[src/rtl/imem_pkg.sv]
// -----------------------------------------------------------------------------
// imem_pkg -- shared types and constants for the instruction-memory arbiter.
//
// Contents:
//   state_e                      controller states (S_INIT, S_PRELOAD, S_IDLE)
//   IMEM_AW / IMEM_DW / IMEM_DEPTH   default address width, data width, depth
//   NUM_REQ, REQ_LD, REQ_IF      requester count and grant-vector indices
//   in_range()                   address-within-implemented-depth helper
//
// Build option: IMEM_ARB_RR_EN (see imem_rr_arb) selects round-robin arbitration.
// -----------------------------------------------------------------------------
package imem_pkg;

  localparam int IMEM_AW    = 16;
  localparam int IMEM_DW    = 32;
  localparam int IMEM_DEPTH = 256;

  // Requester indices into the two-bit grant vector.
  localparam int NUM_REQ = 2;
  localparam int REQ_LD  = 0;
  localparam int REQ_IF  = 1;

  typedef enum logic [1:0] {
    S_INIT    = 2'd0,
    S_PRELOAD = 2'd1,
    S_IDLE    = 2'd2
  } state_e;

  // Addresses at or above the implemented depth have no backing word.
  function automatic logic in_range(input logic [31:0] addr, input int unsigned depth);
    return (addr < depth);
  endfunction

endpackage

[src/rtl/imem_rr_arb.sv]
// -----------------------------------------------------------------------------
// imem_rr_arb -- two-way arbiter between the program loader and the fetch port.
//
// Build option IMEM_ARB_RR_EN:
//   undefined : fixed priority, the loader always wins a conflict; purely
//               combinational, no clock or reset ports.
//   defined   : a 1-bit last-winner register alternates priority on conflict.
//               It resets to "fetch last", so the loader wins the first
//               conflict. Every issued grant updates it.
//
// Ports:
//   clk, reset   (IMEM_ARB_RR_EN only) clock and async active-low reset
//   en           arbitration enabled (controller idle)
//   ld_req       loader request
//   if_req       fetch request
//   gnt          one-hot-or-zero grant vector, indexed by REQ_LD / REQ_IF
// -----------------------------------------------------------------------------
module imem_rr_arb
  import imem_pkg::*;
(
`ifdef IMEM_ARB_RR_EN
  input  logic               clk,
  input  logic               reset,
`endif
  input  logic               en,
  input  logic               ld_req,
  input  logic               if_req,
  output logic [NUM_REQ-1:0] gnt
);

  logic ld_win;

`ifdef IMEM_ARB_RR_EN
  logic last_q;
  logic last_d;

  always_comb begin
    // Loader wins when uncontested, or on conflict when fetch won last time.
    ld_win          = ld_req & (~if_req | (last_q == 1'(REQ_IF)));
    gnt             = '0;
    gnt[REQ_LD]     = en & ld_win;
    gnt[REQ_IF]     = en & if_req & ~ld_win;
    last_d          = last_q;
    if (gnt[REQ_LD]) begin
      last_d = 1'(REQ_LD);
    end else if (gnt[REQ_IF]) begin
      last_d = 1'(REQ_IF);
    end
  end

  always_ff @(posedge clk or negedge reset) begin
    if (!reset) begin
      last_q <= 1'(REQ_IF);
    end else begin
      last_q <= last_d;
    end
  end
`else
  always_comb begin
    ld_win      = ld_req;
    gnt         = '0;
    gnt[REQ_LD] = en & ld_win;
    gnt[REQ_IF] = en & if_req & ~ld_win;
  end
`endif

endmodule

[src/rtl/imem_arbiter.sv]
// -----------------------------------------------------------------------------
// imem_arbiter -- sequencer and port arbiter in front of a synchronous
// instruction memory. After every reset it pulses mem_reset for one cycle so
// the memory reloads its program image, then arbitrates loader writes against
// fetch reads (one grant per cycle) and returns fetch data one cycle later.
//
// Build option IMEM_ARB_RR_EN: round-robin instead of fixed loader priority
// (implemented in imem_rr_arb).
//
// Parameters: AW address width, DW data width, DEPTH implemented words.
//
// Ports:
//   clk, reset                      clock, asynchronous active-low reset
//   ld_req/ld_addr/ld_data/ld_gnt   loader write port
//   if_req/if_addr/if_gnt           fetch request port
//   if_valid/if_data/if_err         fetch return (one cycle after if_gnt)
//   mem_write/mem_addr/mem_datain   memory command
//   mem_dataout                     registered memory read data
//   mem_reset                       one-cycle program preload pulse
//   busy                            controller not yet idle
// -----------------------------------------------------------------------------
module imem_arbiter
  import imem_pkg::*;
#(
  parameter int AW    = IMEM_AW,
  parameter int DW    = IMEM_DW,
  parameter int DEPTH = IMEM_DEPTH
) (
  input  logic          clk,
  input  logic          reset,
  input  logic          ld_req,
  input  logic [AW-1:0] ld_addr,
  input  logic [DW-1:0] ld_data,
  output logic          ld_gnt,
  input  logic          if_req,
  input  logic [AW-1:0] if_addr,
  output logic          if_gnt,
  output logic          if_valid,
  output logic [DW-1:0] if_data,
  output logic          if_err,
  output logic          mem_write,
  output logic [AW-1:0] mem_addr,
  output logic [DW-1:0] mem_datain,
  input  logic [DW-1:0] mem_dataout,
  output logic          mem_reset,
  output logic          busy
);

  state_e        state_q, state_d;
  logic          mem_reset_q, mem_reset_d;
  logic [AW-1:0] mem_addr_q, mem_addr_d;
  logic          rd_pend_q, rd_pend_d;
  logic          rd_err_q, rd_err_d;

  logic [NUM_REQ-1:0] gnt;
  logic               arb_en;
  logic               ld_in_range;
  logic               if_in_range;

  // ---------------------------------------------------------------------------
  // Sequencer: INIT -> PRELOAD -> IDLE after every reset release.
  // ---------------------------------------------------------------------------
  always_comb begin
    state_d = state_q;
    unique case (state_q)
      S_INIT:    state_d = S_PRELOAD;
      S_PRELOAD: state_d = S_IDLE;
      S_IDLE:    state_d = S_IDLE;
      default:   state_d = S_INIT;
    endcase
    // Registered so the pulse lines up exactly with the PRELOAD state.
    mem_reset_d = (state_d == S_PRELOAD);
  end

  always_ff @(posedge clk or negedge reset) begin
    if (!reset) begin
      state_q     <= S_INIT;
      mem_reset_q <= 1'b0;
    end else begin
      state_q     <= state_d;
      mem_reset_q <= mem_reset_d;
    end
  end

  // ---------------------------------------------------------------------------
  // Arbitration (grants are combinational from requests and state).
  // ---------------------------------------------------------------------------
  assign arb_en = (state_q == S_IDLE);

  imem_rr_arb u_arb (
`ifdef IMEM_ARB_RR_EN
    .clk    (clk),
    .reset  (reset),
`endif
    .en     (arb_en),
    .ld_req (ld_req),
    .if_req (if_req),
    .gnt    (gnt)
  );

  assign ld_gnt = gnt[REQ_LD];
  assign if_gnt = gnt[REQ_IF];

  assign ld_in_range = in_range(32'(ld_addr), DEPTH);
  assign if_in_range = in_range(32'(if_addr), DEPTH);

  // ---------------------------------------------------------------------------
  // Memory command. Out-of-range loader writes are granted (so the loader
  // moves on) but never reach the memory.
  // ---------------------------------------------------------------------------
  always_comb begin
    mem_write  = ld_gnt & ld_in_range;
    mem_datain = ld_gnt ? ld_data : '0;
    mem_addr_d = mem_addr_q;
    if (ld_gnt) begin
      mem_addr_d = ld_addr;
    end else if (if_gnt) begin
      mem_addr_d = if_addr;
    end
    mem_addr = mem_addr_d;
  end

  // ---------------------------------------------------------------------------
  // Fetch return pipeline: one stage, matching the memory's registered read.
  // The error flag is captured with the grant so the return cycle does not
  // depend on the (possibly changed) request address.
  // ---------------------------------------------------------------------------
  always_comb begin
    rd_pend_d = if_gnt;
    rd_err_d  = if_gnt & ~if_in_range;
  end

  always_ff @(posedge clk or negedge reset) begin
    if (!reset) begin
      mem_addr_q <= '0;
      rd_pend_q  <= 1'b0;
      rd_err_q   <= 1'b0;
    end else begin
      mem_addr_q <= mem_addr_d;
      rd_pend_q  <= rd_pend_d;
      rd_err_q   <= rd_err_d;
    end
  end

  assign if_valid  = rd_pend_q;
  assign if_err    = rd_pend_q & rd_err_q;
  assign if_data   = (rd_pend_q & ~rd_err_q) ? mem_dataout : '0;
  assign mem_reset = mem_reset_q;
  // Gated by reset so busy reads 0 while reset is held, even though the
  // state register sits in S_INIT then.
  assign busy      = reset & (state_q != S_IDLE);

endmodule

[config.mk]
export PLATFORM = ihp-sg13g2
export DESIGN_NAME = imem_arbiter
export DESIGN_NICKNAME = d
export VERILOG_FILES = /design/src/rtl/imem_pkg.sv /design/src/rtl/imem_rr_arb.sv /design/src/rtl/imem_arbiter.sv
export SDC_FILE = /design/constraint.sdc
export NUM_CORES = 1
export LEC_CHECK = 0
export BUFFER_PORTS_ARGS = -buffer_cell sg13g2_buf_2
export CAP_MARGIN = 20
export CORE_MARGIN = 24
export CORE_UTILIZATION = 35
export DETAILED_ROUTE_END_ITERATION = 16
export PLACE_DENSITY = 0.91
export REMOVE_ABC_BUFFERS = 1
export SYNTH_ARGS = -nofsm -noshare
export SYNTH_HDL_FRONTEND = slang
export SYNTH_SLANG_ARGS = --single-unit
[constraint.sdc]
create_clock -name clk -period 1.2 [get_ports clk]
set_input_delay 0.3 -clock clk [delete_from_list [all_inputs] [get_ports clk]]
set_output_delay 0.3 -clock clk [all_outputs]
set_load 0.02 [all_outputs]
==> reports/results.ini, run 1 <==
[routing]
vias=2009
drtAntennaViolNets=0
drt_wl_total_mm=13.72
first_pass_iters=4
route.detailed.drc=0
wl_per_cell_um=35.53
drtIter0Drc=79
avgViaCountPerCell=5.205

[pwr]
p_clk_share_pct=15.1
power.share.switching_pct=23.40
peakVddDrop_mv=7.486
power.share.sequential_pct=49.2
power_w=0.001943
combinationalPowerShare_pct=35.7
powerDensity_nw_per_um2=370.6
p_switching_w=0.0004547
internal_power_w=0.001488
cellLeakagePower_nw=160.1

[cells_and_area]
nNetsFinal=488
final_cell_mix=buf_2, buf_8, and2_1, buf_1, dfrbpq_1
final_util_pct=79.52
layout_commonest_cell=buf_2
area_growth_pct=115.0
instances_no_fill=386
diodes=0
fin_area_um2=5242
drive_gt1_share_pct=62.69

[timing]
drv_fanout=0
fin_ws_ps=-171.2
worst_pin_slew_ps=254.0
min_period_ps=1371
hold_violations=0
tns_ps=-7478
setup_viol=70
post-route-period-util_pct=114.3
maxSlewViolCount=0
fmax_mhz=729.3
rsz0062_at_grt=true
slew_headroom_pct=89.87
skew_ps=2.675

[synth]
ys_seq_area_share_pct=40.19
avgSynthCellArea_um2=14.96
yosysUniqueCellTypes=21
syn_inst=163
yosys_warnings=1
ys_ff_latch=20
syn_area_um2=2439

[placement]
numPortBuffers=186
place.gp.congestion=0.6490
hpwl_mm=10.06
placedInstanceArea_um2=4140
dp_cells=366

[clocking]
holdBufCountCts=0
clk_path_buf_depth=2
root_buffer=buf_4
tritoncts=built
cts_inserted_buffers=5
clkSinkCount=20
htree_levels=2
clk_pin_slew_ps=40
insertion_delay_ps=190

[status]
status=complete, but fails checks
violations=negative setup slack

[global_route]
grt_max_degree=9
grtUsageTotal_pct=9.757
use_metal4_pct=0
antenna_found_initial=0
grt.metal2_usage_pct=20.13
grt_pass1_vias=1962
overflow=0
grt_util_metal3_pct=18.90
grt_pass1_wl_mm=17.51
busiest_layer=Metal2

[setup_path]
slowest_stage=dfrbpq_1
worstRegToRegCells=7
cp_common_cell=buf_8
r2r-end=mem_addr_q[4]
reg2reg_from=state_q[1]
crit_type=flip-flop to output port
startpoint=state_q[1]
crit_arrival_ps=1070
r2r_slack_ps=230
path_cells=nor2b_2 > and2_2 > buf_8 > buf_8 > and2_1 > buf_8
slowest_delay_ps=180
endpoint=mem_datain[2]
crit_required_ps=900
critPathLaunchType=flip-flop
endpoint_kind=output port
crit_fanout=8

[die]
rows=21
die_w_um=131.5
ioPinCount=187
core_area_um2=6592
initial_core_util_pct=36.99
die_y_um=131.5
dieArea_um2=17280
taps=0

[hold_path]
min_path_type=flip-flop to flip-flop
hold_depth=2

[flow_run]
drv_cap=0

routing by layer:
metal,wire [um],up-vias
Metal1,-,989
Metal2,5682,932
Metal3,7463,84
Metal4,547,4
Metal5,21,-
cell type report:
class                           count  area, um2
Multi-Input combinational cell    127       1223
Timing Repair Buffer              231       2950
Fill cell                         249       1350
Clock buffer                        5      72.58
Inverter                            3      16.33
Sequential cell                    20      979.8
what timing repair did:
item	CTS	global route
endpoints found under the setup margin	80	79
setup buffers	10	5
pin swaps	30	15
resized for setup	56	42
logic make-up after synthesis:
kind of cell	Yosys count	share of synthesized area [%]
AOI/OAI and AO/OA	18	8.014
xor gates and xnor gates	1	0.5954
buffers and inverters	16	12.58
DFF	20	40.19
and+or+nand+nor	108	38.63
flip-flops by register name, summed over array words and instances, names as in the netlist:
name        flops
if_valid        1
mem_reset       1
state_q         1
mem_addr_q     16
rd_err_q        1
worst max-delay path, delay by kind of cell (launching register included):
kind	cells	cell delay, ps
buf+inv	3	280
simple gates	3	420
flops	1	180
power groups by stage:
stage | Combinational (W) | Sequential [W] | Clock, W
6_report | 0.000695 | 0.000956 | 0.000292
5_1_grt | 0.000728 | 0.000958 | 0.000328
4_1_cts | 0.000606 | 0.000954 | 0.000298
3_5_place_dp | 0.000487 | 0.000963 | 0
3_3_place_gp | 0.000477 | 0.000961 | 0
2_1_floorplan | 0.000188 | 0.000961 | 0
per-stage QoR:
stage	hold slack (ps)	setup slack (ps)
after floorplan	257.2	-167.9
after global placement	284.5	-62.61
after detailed placement	287.7	-99.76
after CTS	299.2	-146.3
after global routing	306.9	-241.8
final	294.9	-171.2
synthesized netlist by cell type, drive strengths merged:
cell type,number,area share (%)
dfrbpq,20,40
buf,13,12
inv,3,0.67
nand2,30,8.9
a221oi,1,0.60
nor2,1,0.30
nor3,1,0.37
a22oi,15,6.7
and2,67,25
and3,1,0.52
a21oi,1,0.37
xor2,1,0.60
o21ai,1,0.37
nor2b,5,2.2
nor4,3,1.3
worst min-delay path by stage:
stage,startpoint,endpoint,slack [ps]
final,mem_addr_q[15],mem_addr_q[15],290
after global routing,reset,mem_addr_q[14],310
after CTS,mem_addr_q[7],mem_addr_q[7],300
after detailed placement,mem_addr_q[7],mem_addr_q[7],290
after global placement,mem_addr_q[12],mem_addr_q[12],280
after floorplan,state_q[1],mem_reset,260
Note: power is estimated with default switching activity, not from simulation.
==> run 2: changes to the inputs <==
--- a/config.mk
+++ b/config.mk
@@ -10,6 +10,7 @@
 export CORE_MARGIN = 24
 export CORE_UTILIZATION = 35
 export DETAILED_ROUTE_END_ITERATION = 16
+export MAX_ROUTING_LAYER = Metal4
 export PLACE_DENSITY = 0.91
 export REMOVE_ABC_BUFFERS = 1
 export SYNTH_ARGS = -nofsm -noshare
==> run 2 against run 1 <==
Design area decreased by 0.42%. Largest cell class unchanged. Final cell count increased by 0.26%. Via count decreased by 1.0%. The run still ends with negative setup slack unresolved. Critical path type unchanged. Worst setup slack got worse by 1.3 ps. Power decreased by 0.18%.
==> reports/results.ini, run 2 (synthesis results as in run 1) <==
[status]
status=complete, but fails checks
violations=negative setup slack

[cells_and_area]
area_growth_pct=114.1
fin_area_um2=5220
largest_reg_flops=16
nNetsFinal=489
layout_commonest_cell=buf_2
diodes=0
final_util_pct=79.19
drive_gt1_share_pct=60.98
final_cell_mix=buf_2, buf_8, and2_1, buf_1, nand2_1
max_flop_register=mem_addr_q
fillers=249

[setup_path]
critPathLaunchType=flip-flop
cp_top_family=simple AND/OR/NAND/NOR gates
crit_fanout=8
path_cells=nor2b_2 > and2_2 > buf_8 > buf_8 > and2_1 > buf_8
crit_buf_inv=3
slowest_delay_ps=180
reg2reg_from=state_q[1]
crit_arrival_ps=1070
r2r_slack_ps=220
cp_common_cell=buf_8
r2r-end=mem_addr_q[4]
endpoint_kind=output port
crit_type=flip-flop to output port
slowest_stage=dfrbpq_1
crit_required_ps=900
worstRegToRegCells=7

[routing]
wl_per_cell_um=35.58
avgViaCountPerCell=5.140
first_pass_iters=4
drtAntennaViolNets=0
vias=1989
route.detailed.drc=0
drt_wl_total_mm=13.77
drtIter0Drc=117

[hold_path]
hp-start=mem_addr_q[15]
hold_depth=2
hold_end=mem_addr_q[15]
min_path_type=flip-flop to flip-flop

[clocking]
holdBufCountCts=0
clk_path_buf_depth=2
insertion_delay_ps=190
clkSinkCount=20
htree_levels=2
tritoncts=built
clk_pin_slew_ps=40
cts_inserted_buffers=5
root_buffer=buf_4

[timing]
worst_pin_slew_ps=254.7
skew_ps=1.974
fmax_mhz=728.6
fin_ws_ps=-172.5
whs_ps=294.8
rsz0062_at_grt=true
post-route-period-util_pct=114.4
min_period_ps=1372
maxSlewViolCount=0
setup_viol=70
slew_headroom_pct=89.84
drv_fanout=0
hold_violations=0

[global_route]
grt_pass1_wl_mm=17.52
overflow=0
antenna_found_initial=0
grtUsageTotal_pct=13.55
grt_max_degree=9
grt_pass1_vias=1976

[pwr]
powerDensity_nw_per_um2=371.5
power_w=0.001939
cellLeakagePower_nw=161.0
peakVddDrop_mv=7.054

[die]
die_w_um=131.5
initial_core_util_pct=36.99
dieArea_um2=17280
taps=0
rows=21
core_area_um2=6592
ioPinCount=187
die_y_um=131.5

[placement]
place.gp.congestion=0.8218
hpwl_mm=10.06
placedInstanceArea_um2=4140
numPortBuffers=186

[flow_run]
drv_cap=0

[run 2: cell count changes in the layout (fill, tap and decap cells not counted), sizes merged]
cell	previous run	this run
buf	236	237
[run 2: how the worst max path moves through the flow]
stage,cells after the start,start,to,slack [ps]
floorplan,2,if_valid,if_data[0],-170
detailed placement,7,if_req,mem_addr[3],-100
finish,6,state_q[1],mem_datain[2],-170
CTS,6,state_q[1],mem_addr[3],-150
global placement,7,if_req,mem_addr[9],-60
global route,6,state_q[1],mem_addr[10],-240
[run 2: timing repair]
action | CTS | global route
gates resized for setup | 56 | 35
setup buffers | 10 | 6
setup endpoints to repair | 80 | 79
pin swaps | 30 | 17
[run 2: final cells by class]
cell class	instances	area (um2)	share of cell area (%)
Timing Repair Buffer	232	2947	56.45
Multi-Input combinational cell	127	1205	23.08
Inverter	3	16.33	0.3128
Clock buffer	5	72.58	1.390
Sequential cell	20	979.8	18.77
[run 2: worst reg2reg max path, stage delays in order, from the launching register on]
cell and delay (ps):
dfrbpq_1 180, nor2b_2 140, and2_2 170, buf_8 100, a22oi_1 70, nand2_2 60, buf_1 80, buf_1 70
[run 2: routing by layer]
| metal | global-route usage, % | wire length [um] | part of all wire [%] |
|---|---|---|---|
| Metal5 | - | 0 | 0 |
| Metal4 | 0 | 457 | 3.3 |
| Metal3 | 18.90 | 7458 | 54 |
| Metal2 | 20.16 | 5853 | 43 |
[run 2: through the flow]
| step | cells | setup TNS, ps | setup slack [ps] |
|---|---|---|---|
| after floorplan | 150 | -6150 | -167.9 |
| after global placement | 366 | -787.2 | -62.61 |
| after detailed placement | 366 | -1201 | -99.76 |
| after CTS | 381 | -6286 | -146.3 |
| after global routing | 387 | -12230 | -238.1 |
| final | 387 | -7575 | -172.5 |
[run 2: power by group]
| group | internal [W] | switching (W) | total [W] |
|---|---|---|---|
| Combinational | 0.000388 | 0.000306 | 0.000694 |
| Clock | 0.000153 | 0.000139 | 0.000292 |
| Sequential | 0.000945 | 0.00000870 | 0.000954 |
==> run 3: changes to the inputs <==
--- a/config.mk
+++ b/config.mk
@@ -11,8 +11,9 @@
 export CORE_UTILIZATION = 35
 export DETAILED_ROUTE_END_ITERATION = 16
 export MAX_ROUTING_LAYER = Metal4
-export PLACE_DENSITY = 0.91
+export PLACE_DENSITY = 0.9
 export REMOVE_ABC_BUFFERS = 1
 export SYNTH_ARGS = -nofsm -noshare
 export SYNTH_HDL_FRONTEND = slang
+export SYNTH_HIERARCHICAL = 1
 export SYNTH_SLANG_ARGS = --single-unit
==> run 3 against run 2 <==
First-iteration DRC count fell by 12%. Sequential power up 1%. Routed wire length shrank 12%. Highest routed layer unchanged. Die area is 3.0% higher. The run still ends with negative setup slack unresolved. Area after synthesis increased by 4.7%. Largest power group unchanged. Largest cell class unchanged. Maximum frequency down 9.0%.
==> reports/results.ini, run 3 <==
[routing]
wl_per_cell_um=33.60
wl_metal2_mm=5.426
avgViaCountPerCell=4.716
vias=1693
route.detailed.drc=0
highest_layer=Metal4
dr_wl_metal3_mm=6.402
drtAntennaViolNets=0
wl_metal4_um=233
drt_wl_total_mm=12.06
first_pass_iters=4
drtIter0Drc=103

[clocking]
root_buffer=buf_4
clk_path_buf_depth=2
htree_levels=2
tritoncts=built
insertion_delay_ps=190
cts_inserted_buffers=5
clkSinkCount=20
holdBufCountCts=0
clk_pin_slew_ps=40

[setup_path]
r2r_slack_ps=170
cp_top_family=multiplexers
cp_common_cell=mux2_1
crit_fanout=7
path_cells=nor2b_2 > and3_2 > buf_4 > mux2_1 > mux2_1 > buf_2
slowest_delay_ps=190
crit_required_ps=900
reg2reg_from=state_q[1]
r2r-end=mem_addr_q[13]
crit_buf_inv=2
crit_arrival_ps=1210
worstRegToRegCells=5
endpoint_kind=output port
crit_type=flip-flop to output port
critPathLaunchType=flip-flop
slowest_stage=mux2_1

[synth]
synth_ff_type=dfrbpq_1
yosysTopAreaCell=dfrbpq_1
ys_seq_area_share_pct=38.38
ys_ff_latch=20
synth_top_area_share_pct=38.38
yosysUniqueCellTypes=20
syn_area_um2=2553
yosys.cell_count.top_type=and2_1
synth_common_cells=and2_1, mux2_1, dfrbpq_1
syn_inst=144
netlist_top_cells_area=dfrbpq_1, and2_1, mux2_1
avgSynthCellArea_um2=17.73
yosys_warnings=4

[placement]
place.gp.congestion=0.8477
hpwl_mm=10.27
numPortBuffers=186
place_ws_ps=-249.9
dp_cells=344

[timing]
setup_viol=50
whs_ps=306.6
post-route-period-util_pct=125.7
rsz0062_at_grt=true
fmax_mhz=662.9
skew_ps=1.142
min_period_ps=1508
worst_pin_slew_ps=230.2
fin_ws_ps=-308.5
maxSlewViolCount=0
hold_violations=0
slew_headroom_pct=90.82
drv_fanout=0

[hold_path]
min_path_type=input pin to async pin

[pwr]
combinationalPowerShare_pct=35.5
p_switching_w=0.0004383
power.share.switching_pct=22.51
power_w=0.001948
power.share.sequential_pct=49.6
peakVddDrop_mv=10.16
powerDensity_nw_per_um2=376.9
cellLeakagePower_nw=168.8
internal_power_w=0.001509
p_clk_share_pct=14.9

[global_route]
grt_pass1_wl_mm=15.90
antenna_found_initial=0
grt_pass1_vias=1806
overflow=0
grt_max_degree=9
grtUsageTotal_pct=12.07

[die]
taps=0
die_y_um=133.4
rows=21
initial_core_util_pct=37.85
core_area_um2=6744
ioPinCount=187
die_w_um=133.4
dieArea_um2=17800

[cells_and_area]
drive_gt1_share_pct=64.07
instances_no_fill=359
final_util_pct=76.62
max_flop_register=mem_addr_q
largest_reg_flops=16
area_growth_pct=102.4
nNetsFinal=461
layout_commonest_cell=buf_2
diodes=0
final_cell_mix=buf_2, and2_1, buf_8, mux2_1, dfrbpq_1

[flow_run]
drv_cap=0

[status]
status=complete, but fails checks
violations=negative setup slack

## run 3: cell count changes after synthesis, sizes merged
| cell | previous run | this run |
|---|---|---|
| mux2 | 0 | 32 |
| nand2 | 30 | 0 |
| a22oi | 15 | 0 |
| buf | 13 | 11 |
| nor2b | 5 | 3 |
| a221oi | 1 | 0 |
| and2 | 67 | 66 |
| and4 | 0 | 1 |
| o21ai | 1 | 0 |
## run 3: layout make-up
class / instances / area [um2]
timing repair buffer: 221 / 2760
sequential: 20 / 979.8
clock buffer: 5 / 72.58
inverter: 3 / 18.14
fill: 268 / 1577
multi-input combinational: 110 / 1337
## run 3: power groups by stage
stage          combinational [W]  sequential, W  clock, W
3_3_place_gp            0.000555       0.000972         0
4_1_cts                 0.000653       0.000965  0.000295
2_1_floorplan           0.000256       0.000970         0
6_report                0.000692       0.000966  0.000290
3_5_place_dp            0.000573       0.000974         0
5_1_grt                 0.000733       0.000968  0.000329
## run 3: worst max path at each step
stage | slack, ps | start | endpoint | cells after the start
4_1_cts | -300 | state_q[1] | mem_addr[4] | 6
3_3_place_gp | -210 | ld_req | mem_addr[15] | 7
6_report | -310 | state_q[1] | mem_addr[13] | 6
5_1_grt | -380 | state_q[1] | mem_addr[13] | 6
3_5_place_dp | -250 | ld_req | mem_datain[10] | 9
2_1_floorplan | -390 | mem_reset | mem_write | 3
## run 3: what timing repair did
action	in CTS	in global routing
pin swaps	5	2
resized for setup	31	21
setup buffers	10	0
endpoints found under the setup margin	72	78
## run 3: cells by family (layout without fill, tap and decap cells)
logic type      count (synthesis)  in the layout  synth area share (%)
xor+xnor                        1              1                0.5686
flops                          20             20                 38.38
simple gates                   76             76                 27.65
compound gates                  1              1                0.3554
mux                            32             32                 23.24
buf+inv                        14            229                 9.808
## run 3: routing by layer
| layer | global-route usage [%] | up-vias |
|---|---|---|
| Metal5 | - | - |
| Metal4 | 0 | 0 |
| Metal3 | 15.98 | 29 |
| Metal2 | 19.05 | 749 |
| Metal1 | - | 915 |
## run 3: stage by stage
stage	TNS [ps]	instance area, um2
global route	-16220	5167
global placement	-4941	4362
CTS	-11070	4952
floorplan	-20000	2321
detailed placement	-6634	4376
finish	-11220	5167
